### src/rtl/dmem_arbiter_pkg.sv
// Shared types for the data-memory arbiter: requester identity and FSM state.
// Latency: n/a (types only).
// Backpressure: n/a (types only).
package dmem_arb_pkg;

  // Which requester was granted most recently; drives round-robin priority.
  typedef enum logic {OWN_CORE, OWN_DMA} owner_e;

  // ARB: plain round-robin. LOCK: DMA holds the memory for a bounded burst.
  typedef enum logic {ST_ARB, ST_LOCK} arb_state_e;

endpackage

### src/rtl/dmem_arbiter_if.sv
// Bundle of the core port, DMA port and DataMemory port around the arbiter.
// Latency: n/a (wiring only).
// Backpressure: requesters hold req + payload until they see gnt.
// Ports: core_* / dma_* request side, mem_* single-port memory side.
//   slave  : arbiter view (takes requests and mem_rdata, drives grants/responses/mem bus)
//   master : environment view (drives requests and mem_rdata)
interface dmem_arbiter_if #(
  parameter int ADDR_W = 32,
  parameter int DATA_W = 32
);
  logic              core_req;
  logic              core_we;
  logic [ADDR_W-1:0] core_addr;
  logic [DATA_W-1:0] core_wdata;
  logic              core_gnt;
  logic              core_rvalid;
  logic [DATA_W-1:0] core_rdata;

  logic              dma_req;
  logic              dma_we;
  logic [ADDR_W-1:0] dma_addr;
  logic [DATA_W-1:0] dma_wdata;
  logic              dma_lock;
  logic              dma_gnt;
  logic              dma_rvalid;
  logic [DATA_W-1:0] dma_rdata;

  logic [ADDR_W-1:0] mem_addr;
  logic              mem_we;
  logic [DATA_W-1:0] mem_wdata;
  logic [DATA_W-1:0] mem_rdata;

  modport slave (
    input  core_req, core_we, core_addr, core_wdata,
    output core_gnt, core_rvalid, core_rdata,
    input  dma_req, dma_we, dma_addr, dma_wdata, dma_lock,
    output dma_gnt, dma_rvalid, dma_rdata,
    output mem_addr, mem_we, mem_wdata,
    input  mem_rdata
  );

  modport master (
    output core_req, core_we, core_addr, core_wdata,
    input  core_gnt, core_rvalid, core_rdata,
    output dma_req, dma_we, dma_addr, dma_wdata, dma_lock,
    input  dma_gnt, dma_rvalid, dma_rdata,
    input  mem_addr, mem_we, mem_wdata,
    output mem_rdata
  );

endinterface

### src/rtl/dmem_arbiter_rr_arb2.sv
// Two-input round-robin picker: grants the lone requester, or on a tie the one that did not win last.
// Latency: combinational, 0 cycles.
// Backpressure: none; losers simply see gnt=0 and keep requesting.
// Ports: req[0]=core, req[1]=dma; last_owner = previous winner; gnt one-hot or zero.
module rr_arb2
  import dmem_arb_pkg::*;
(
  input  logic [1:0] req,
  input  owner_e     last_owner,
  output logic [1:0] gnt
);

  assign gnt[0] = req[0] & (~req[1] | (last_owner == OWN_DMA));
  assign gnt[1] = req[1] & (~req[0] | (last_owner == OWN_CORE));

endmodule

### src/rtl/dmem_arbiter.sv
// Arbitrates the single-port DataMemory between core and DMA, with bounded DMA lock bursts.
// Latency: grant and memory bus combinational (0 cycles); read data/rvalid registered (1 cycle).
// Backpressure: losing requester sees gnt=0 and holds; one access per cycle, core waits at most MAX_BURST locked beats.
// Ports: clk, rst (sync, active-high), bus (slave modport: core/dma request ports + mem port).
module dmem_arbiter
  import dmem_arb_pkg::*;
#(
  parameter int ADDR_W    = 32,
  parameter int DATA_W    = 32,
  parameter int MAX_BURST = 8
) (
  input logic            clk,
  input logic            rst,
  dmem_arbiter_if.slave  bus
);

  localparam int              CNT_W   = $clog2(MAX_BURST + 1);
  localparam logic [CNT_W-1:0] CNT_MAX = CNT_W'(MAX_BURST);

  arb_state_e       state, state_nxt;
  logic [CNT_W-1:0] beat_cnt, beat_nxt;
  owner_e           last_owner;

  logic [1:0] rr_gnt;
  logic       lock_beat;
  logic       core_gnt;
  logic       dma_gnt;

  rr_arb2 u_rr (
    .req        ({bus.dma_req, bus.core_req}),
    .last_owner (last_owner),
    .gnt        (rr_gnt)
  );

  // A locked beat is only honoured while DMA keeps both req and lock up;
  // otherwise the cycle falls back to ordinary round-robin.
  assign lock_beat = (state == ST_LOCK) && bus.dma_req && bus.dma_lock;

  // State register
  always_ff @(posedge clk) begin
    if (rst) begin
      state    <= ST_ARB;
      beat_cnt <= '0;
    end else begin
      state    <= state_nxt;
      beat_cnt <= beat_nxt;
    end
  end

  // Next-state logic. Any path not listed returns to ARB with a cleared count,
  // including the cycle where the core breaks a saturated burst.
  always_comb begin
    state_nxt = ST_ARB;
    beat_nxt  = '0;
    if (lock_beat) begin
      if (dma_gnt) begin
        state_nxt = ST_LOCK;
        beat_nxt  = (beat_cnt == CNT_MAX) ? beat_cnt : beat_cnt + 1'b1;
      end
    end else if (dma_gnt && bus.dma_lock) begin
      state_nxt = ST_LOCK;
      beat_nxt  = CNT_W'(1);
    end
  end

  // Output logic: grants and the memory bus mux
  always_comb begin
    core_gnt = 1'b0;
    dma_gnt  = 1'b0;
    if (lock_beat) begin
      if ((beat_cnt == CNT_MAX) && bus.core_req) core_gnt = 1'b1;
      else                                       dma_gnt  = 1'b1;
    end else begin
      core_gnt = rr_gnt[0];
      dma_gnt  = rr_gnt[1];
    end

    bus.mem_addr  = '0;
    bus.mem_we    = 1'b0;
    bus.mem_wdata = '0;
    if (core_gnt) begin
      bus.mem_addr  = bus.core_addr;
      bus.mem_we    = bus.core_we;
      bus.mem_wdata = bus.core_wdata;
    end else if (dma_gnt) begin
      bus.mem_addr  = bus.dma_addr;
      bus.mem_we    = bus.dma_we;
      bus.mem_wdata = bus.dma_wdata;
    end
  end

  assign bus.core_gnt = core_gnt;
  assign bus.dma_gnt  = dma_gnt;

  // Round-robin history and read responses
  always_ff @(posedge clk) begin
    if (rst) begin
      last_owner      <= OWN_DMA;
      bus.core_rvalid <= 1'b0;
      bus.dma_rvalid  <= 1'b0;
      bus.core_rdata  <= '0;
      bus.dma_rdata   <= '0;
    end else begin
      if (core_gnt)     last_owner <= OWN_CORE;
      else if (dma_gnt) last_owner <= OWN_DMA;

      bus.core_rvalid <= core_gnt & ~bus.core_we;
      bus.dma_rvalid  <= dma_gnt & ~bus.dma_we;
      if (core_gnt && !bus.core_we) bus.core_rdata <= bus.mem_rdata;
      if (dma_gnt && !bus.dma_we)   bus.dma_rdata  <= bus.mem_rdata;
    end
  end

endmodule

### src/flat_wrapper.sv
// flat-port wrapper written by rule: the top's interface ports become plain ports
module dmem_arbiter_flat import dmem_arb_pkg::*;
#(
  parameter int ADDR_W    = 32,
  parameter int DATA_W    = 32,
  parameter int MAX_BURST = 8
)
  (clk, rst, bus_core_req, bus_core_we, bus_core_addr, bus_core_wdata, bus_core_gnt, bus_core_rvalid, bus_core_rdata, bus_dma_req, bus_dma_we, bus_dma_addr, bus_dma_wdata, bus_dma_lock, bus_dma_gnt, bus_dma_rvalid, bus_dma_rdata, bus_mem_addr, bus_mem_we, bus_mem_wdata, bus_mem_rdata);
  dmem_arbiter_if #(.ADDR_W(ADDR_W), .DATA_W(DATA_W)) bus_i ();
  input logic clk;
  input logic rst;
  input wire logic [$bits(bus_i.core_req)-1:0] bus_core_req;
  input wire logic [$bits(bus_i.core_we)-1:0] bus_core_we;
  input wire logic [$bits(bus_i.core_addr)-1:0] bus_core_addr;
  input wire logic [$bits(bus_i.core_wdata)-1:0] bus_core_wdata;
  output wire logic [$bits(bus_i.core_gnt)-1:0] bus_core_gnt;
  output wire logic [$bits(bus_i.core_rvalid)-1:0] bus_core_rvalid;
  output wire logic [$bits(bus_i.core_rdata)-1:0] bus_core_rdata;
  input wire logic [$bits(bus_i.dma_req)-1:0] bus_dma_req;
  input wire logic [$bits(bus_i.dma_we)-1:0] bus_dma_we;
  input wire logic [$bits(bus_i.dma_addr)-1:0] bus_dma_addr;
  input wire logic [$bits(bus_i.dma_wdata)-1:0] bus_dma_wdata;
  input wire logic [$bits(bus_i.dma_lock)-1:0] bus_dma_lock;
  output wire logic [$bits(bus_i.dma_gnt)-1:0] bus_dma_gnt;
  output wire logic [$bits(bus_i.dma_rvalid)-1:0] bus_dma_rvalid;
  output wire logic [$bits(bus_i.dma_rdata)-1:0] bus_dma_rdata;
  output wire logic [$bits(bus_i.mem_addr)-1:0] bus_mem_addr;
  output wire logic [$bits(bus_i.mem_we)-1:0] bus_mem_we;
  output wire logic [$bits(bus_i.mem_wdata)-1:0] bus_mem_wdata;
  input wire logic [$bits(bus_i.mem_rdata)-1:0] bus_mem_rdata;
  assign bus_i.core_req = bus_core_req;
  assign bus_i.core_we = bus_core_we;
  assign bus_i.core_addr = bus_core_addr;
  assign bus_i.core_wdata = bus_core_wdata;
  assign bus_core_gnt = bus_i.core_gnt;
  assign bus_core_rvalid = bus_i.core_rvalid;
  assign bus_core_rdata = bus_i.core_rdata;
  assign bus_i.dma_req = bus_dma_req;
  assign bus_i.dma_we = bus_dma_we;
  assign bus_i.dma_addr = bus_dma_addr;
  assign bus_i.dma_wdata = bus_dma_wdata;
  assign bus_i.dma_lock = bus_dma_lock;
  assign bus_dma_gnt = bus_i.dma_gnt;
  assign bus_dma_rvalid = bus_i.dma_rvalid;
  assign bus_dma_rdata = bus_i.dma_rdata;
  assign bus_mem_addr = bus_i.mem_addr;
  assign bus_mem_we = bus_i.mem_we;
  assign bus_mem_wdata = bus_i.mem_wdata;
  assign bus_i.mem_rdata = bus_mem_rdata;
  dmem_arbiter #(.ADDR_W(ADDR_W), .DATA_W(DATA_W), .MAX_BURST(MAX_BURST)) u_core (.clk(clk), .rst(rst), .bus(bus_i));
endmodule
### config.mk
export PLATFORM = asap7
export DESIGN_NAME = dmem_arbiter_flat
export DESIGN_NICKNAME = d
export VERILOG_FILES = /design/src/rtl/dmem_arbiter_pkg.sv /design/src/rtl/dmem_arbiter_if.sv /design/src/rtl/dmem_arbiter_rr_arb2.sv /design/src/rtl/dmem_arbiter.sv /design/src/flat_wrapper.sv
export SDC_FILE = /design/constraint.sdc
export NUM_CORES = 1
export LEC_CHECK = 0
export ABC_AREA = 1
export BUFFER_PORTS_ARGS = -buffer_cell BUFx4_ASAP7_75t_R
export CAP_MARGIN = 40
export CORE_ASPECT_RATIO = 1.2
export CORE_MARGIN = 1.2
export CORE_UTILIZATION = 47
export CORNER = TC
export CTS_CLUSTER_SIZE = 16
export DETAILED_ROUTE_END_ITERATION = 10
export PLACE_DENSITY = 0.86
export SKIP_LAST_GASP = 1
export SYNTH_ARGS = -nofsm -noshare
export SYNTH_HDL_FRONTEND = slang
export SYNTH_SLANG_ARGS = --single-unit
export TNS_END_PERCENT = 20
### constraint.sdc
# times in ps, capacitances in fF
create_clock -name clk -period 510 [get_ports clk]
set_clock_uncertainty 5 [all_clocks]
set_input_delay 153 -clock clk [delete_from_list [all_inputs] [get_ports clk]]
set_output_delay 153 -clock clk [all_outputs]
set_load 5 [all_outputs]
# Word level (Yosys, flattened, before mapping)
# Cells that the tools add are included.
dict set report classes {
  mux 19
  n_reduce_logical 9
  n_bitwise 11
  n_eq_ne 2
  addsub 1
}
# op count
set ops {}
lappend ops {{32-bit 2-to-1 mux} 4}
lappend ops {{1-bit 2-to-1 mux} 12}
lappend ops {{4-bit 2-to-1 mux} 3}
lappend ops {{1-bit logical AND} 6}
lappend ops {{1-bit NOT} 5}
lappend ops {{4-bit by 1-bit adder with 4-bit output, second input constant} 1}
lappend ops {{1-bit AND} 4}
lappend ops {{4-bit equality test, second input constant} 1}
lappend ops {{3-bit != test, second input constant} 1}
lappend ops {{1-bit logical NOT} 2}
lappend ops {{1-bit bitwise OR} 2}
lappend ops {{2-bit nonzero test} 1}
dict set report totals {
  wordCells 49
  input_bits 167
  register_bits 72
  out_inout_bits 133
}

# Longest topological paths before layout
dict set report depth {
  ltp_word 7
  mapped_depth 9
  ltp_nobuf 7
}

# Cells and area by module
# A second synthesis with hierarchy kept.
dict set report hier_totals {
  hier_cells 629
  area_unflattened_um2 74.591
}
# mod n_inst cells_per_inst area_each_um2 seq_area_each_um2
set by_module_without_submodules {}
lappend by_module_without_submodules {dmem_arbiter 1 624 74.183 20.995}
lappend by_module_without_submodules {rr_arb2 1 5 0.408 0.000}

# Least setup slack after synthesis
# Ideal clock, no wire load.
dict set report synth_timing {
  path_type {in2out}
  start {input bus_dma_req}
  end {output bus_mem_wdata[12]}
  required_ps 352.0
  path_slack_ps -8.2
  cell_stages 8
  t_arrival_ps 360.2
  path_buffers 3
  cell_sequence {BUFx3 NAND2x1 NOR2x2 AOI21x1 INVx2 BUFx4f BUFx3 AO21x1}
}
dict set report synth_via {
  elab_chain_len 5
  word_cells_on_any_way 10
  classes_between {mux: 4; bitwise: 4; reduce/logical: 2}
}
# element line
set synth_lines {}
lappend synth_lines {{start: declaration} flat_wrapper.sv:19} ;# input wire logic [$bits(bus_i.dma_req)-1:0] bus_dma_req;
lappend synth_lines {{1-bit NOT or 1-bit logical AND (tied branches)} {dmem_arbiter_rr_arb2.sv:13, dmem_arbiter.sv:37}}
lappend synth_lines {{1-bit bitwise OR or 1-bit logical AND (tied branches)} {dmem_arbiter_rr_arb2.sv:13, dmem_arbiter.sv:37}}
lappend synth_lines {{1-bit AND or 1-bit 2-to-1 mux (tied branches)} {dmem_arbiter_rr_arb2.sv:13, dmem_arbiter.sv:70}}
lappend synth_lines {{1-bit 2-to-1 mux or 32-bit 2-to-1 mux (tied branches)} {dmem_arbiter.sv:70, dmem_arbiter.sv:85}}
lappend synth_lines {{32-bit 2-to-1 mux (*)} dmem_arbiter.sv:81} ;# if (core_gnt) begin
lappend synth_lines {{end: declaration} flat_wrapper.sv:29} ;# output wire logic [$bits(bus_i.mem_wdata)-1:0] bus_mem_wdata;
# Every way passes the cells marked *; elsewhere a longest branch is shown, timed or not.

# Final worst setup path
dict set report layout_timing {
  start {input bus_dma_req}
  end {output bus_mem_wdata[31]}
}
# The elaborated chain is that of the path after synthesis.

==> flow_metrics.env <==
export IMPL_grt_setup_unrepaired="yes"
export IMPL_syn2layout_area_growth_pct=53.4
export IMPL_irDropWorstVdd_mv=2.05
export IMPL_die_w_um=13.5
export IMPL_vias_per_cell=6.55
export IMPL_clk_latency_ps=62
export IMPL_routed_wl_um=2430
export IMPL_synth_seq_cells=72
export IMPL_layout_drive_gt1_share=0.415
export IMPL_fmax_ghz=1.93
export IMPL_cts_buffers_inserted=9
export IMPL_worstSetupEndpointType="primary output"
export IMPL_synth_seq_area_share=0.302
export IMPL_path_max_fanout=10
export IMPL_setup_slack_ps=-9.44
export IMPL_post_place_ws_ps=-26.2
export IMPL_worst_ep_arrival_time_ps=361
export IMPL_required_ps=352
export IMPL_avgSynthCellArea_um2=0.112
export IMPL_startpoint_type="input pin"
export IMPL_fin_setup_tns_ps=-181
export IMPL_grt_pass1_wl_um=3530
export IMPL_power_total_mw=0.521
export IMPL_layout_nets=1093
export IMPL_place_hpwl_um=1920
export IMPL_grt_use_total=0.133
export IMPL_dieArea_um2=212
export IMPL_postRouteAntennaNets=0
export IMPL_routedWlPerCell_um=2.36
export IMPL_cts_path_max_buffers=2
export IMPL_status="finished with violations"
export IMPL_initial_utilization=0.487
export IMPL_syn_area_um2=69.5
export IMPL_drc=0
export IMPL_synthDistinctLibCells=22
export IMPL_synth_commonest_cells="INVx1 (143), DFFHQNx1 (72), NOR2x1 (69)"
export IMPL_die_h_um=15.7
export IMPL_syn_nets=789
export IMPL_netlist_instances=622
export IMPL_vias=6726
export IMPL_dr_pass1_iters=4
export IMPL_p_per_area_nw_per_um2=4890
export IMPL_p_leak_nw=103
export IMPL_grt_max_degree=35
export IMPL_cts_tree="built"
export IMPL_failed_checks="negative setup slack"
export IMPL_clock_sinks=72
export IMPL_drt_iter0_drc=85
export IMPL_io_pins=300
export IMPL_gp_congestion=0.593
export IMPL_overflow=0
export IMPL_timing_final_crit_share=1.02
export IMPL_yosys_cell_count_top_type="INVx1"
export IMPL_setup_viol=43
export IMPL_slew_headroom=0.458
export IMPL_fin_crit_ps=519
export IMPL_final_cells=1027
export IMPL_hold_class="flip-flop to flip-flop"
export IMPL_grt_pass1_vias=6277
export IMPL_ys_warn_count=1
export IMPL_yosys_area_top_type_share=0.302
export IMPL_worstMarginPinSlew_ps=173
export IMPL_io_buffers=299
export IMPL_floorplan_rows=48
export IMPL_synthArstFlopShare=0
export IMPL_yosysTopAreaCell="DFFHQNx1"
export IMPL_slew_viol_final=0
export IMPL_cts_root_buffer="BUFx4"
export IMPL_finalHoldViolCount=0
export IMPL_htreeDepth=3
export IMPL_coreArea_um2=143
export IMPL_diodes=0
export IMPL_placed_cells=996
export IMPL_path_class="input pin to primary output"
export IMPL_synth_top_cells_by_area="DFFHQNx1 (30%), AOI21x1 (11%), OAI21x1 (11%)"
export IMPL_clkSlewWorstSetupHoldPaths_ps=25
export IMPL_synth_flop_cell="DFFHQNx1"
export IMPL_max_cap_viol_count=0
what timing repair did:
action	CTS	global route
pin swaps	1	2
gates resized for setup	16	21
hold buffers	0	0
setup endpoints to repair	65	65
endpoints found under the hold margin	0	0
setup buffers	4	4
cloned	3	4
sequential cells by signal, summed over array words and instances (netlist names):
name,count
u_core.bus.core_rdata,32
u_core.last_owner,1
u_core.bus.dma_rdata,32
u_core.beat_cnt,4
u_core.state,1
u_core.bus.core_rvalid,1
u_core.bus.dma_rvalid,1
critical path, stage by stage:
cell	delay (ps)
BUFx12f	14
NAND2x2	13
NOR2x2	15
BUFx3	24
AOI21x1	19
INVx3	22
BUFx4	42
AO21x1	24
BUFx4	31
final cells by class:
| type | instances | area, µm² |
|---|---|---|
| clock inverters | 3 | 0.248 |
| clock buffers | 13 | 1.66 |
| inverters | 144 | 6.39 |
| repair buffers | 339 | 35.8 |
| well taps | 96 | 2.80 |
| multi-input cells | 360 | 38.7 |
| fillers | 746 | 36.2 |
| flip-flops and latches | 72 | 21.0 |
worst paths after layout:
kind                            slack, ps  cells past startpoint                        end                 startpoint
worst max register to register        180                      8          u_core.last_owner         u_core.beat_cnt[2]
worst max-delay path                   -9                      9          bus_mem_wdata[31]                bus_dma_req
worst min-delay path                   58                      3  u_core.bus.core_rdata[18]  u_core.bus.core_rdata[18]
worst min register to register         58                      3  u_core.bus.core_rdata[18]  u_core.bus.core_rdata[18]
layout by cell type, fill, tap and decap left out, drive strengths merged:
master,synthesis,routed
AND3,4,4
INV,144,147
OA21,2,2
AOI21,68,68
AND2,2,2
AO21,67,67
DFFHQN,72,72
OR3,1,1
NOR3,1,1
NOR2,70,70
OAI21,68,68
AND4,2,2
NAND2,40,40
NAND3,34,34
XOR2,1,1
BUF,46,352
power by group:
group          internal [mW]  leakage (nW)  total [mW]  switching [mW]
logic                 0.0997          84.5       0.217           0.117
registers              0.176          16.0       0.179         0.00257
clock network         0.0630          2.41       0.125          0.0621
total                  0.339           103       0.521           0.182
logic make-up (layout without fill, tap and decap cells):
kind of cell    count (synthesis)  count (layout)  share of synthesized area
compound gates                205             205                      0.316
buf+inv                       190             499                      0.148
simple gates                  154             154                      0.232
flops                          72              72                      0.302
xor+xnor                        1               1                    0.00231
per-stage QoR:
stage | utilization | hold slack (ps) | area (µm²)
2_1_floorplan | - | 69.5 | 69.8
3_3_place_gp | 0.713 | 57.8 | 102
3_5_place_dp | 0.713 | 58.1 | 102
4_1_cts | 0.735 | 58.0 | 105
5_1_grt | 0.747 | 60.2 | 107
6_report | 0.747 | 57.9 | 107
metal layers:
metal	track usage	up-vias	wire length, µm
M6	0	0	0
M1	-	2536	-
M7	0	-	0
M4	0.101	115	454
M3	0.250	560	1070
M2	0.266	3515	787
M5	0.0381	0	116
(Power assumes the default switching activity.)
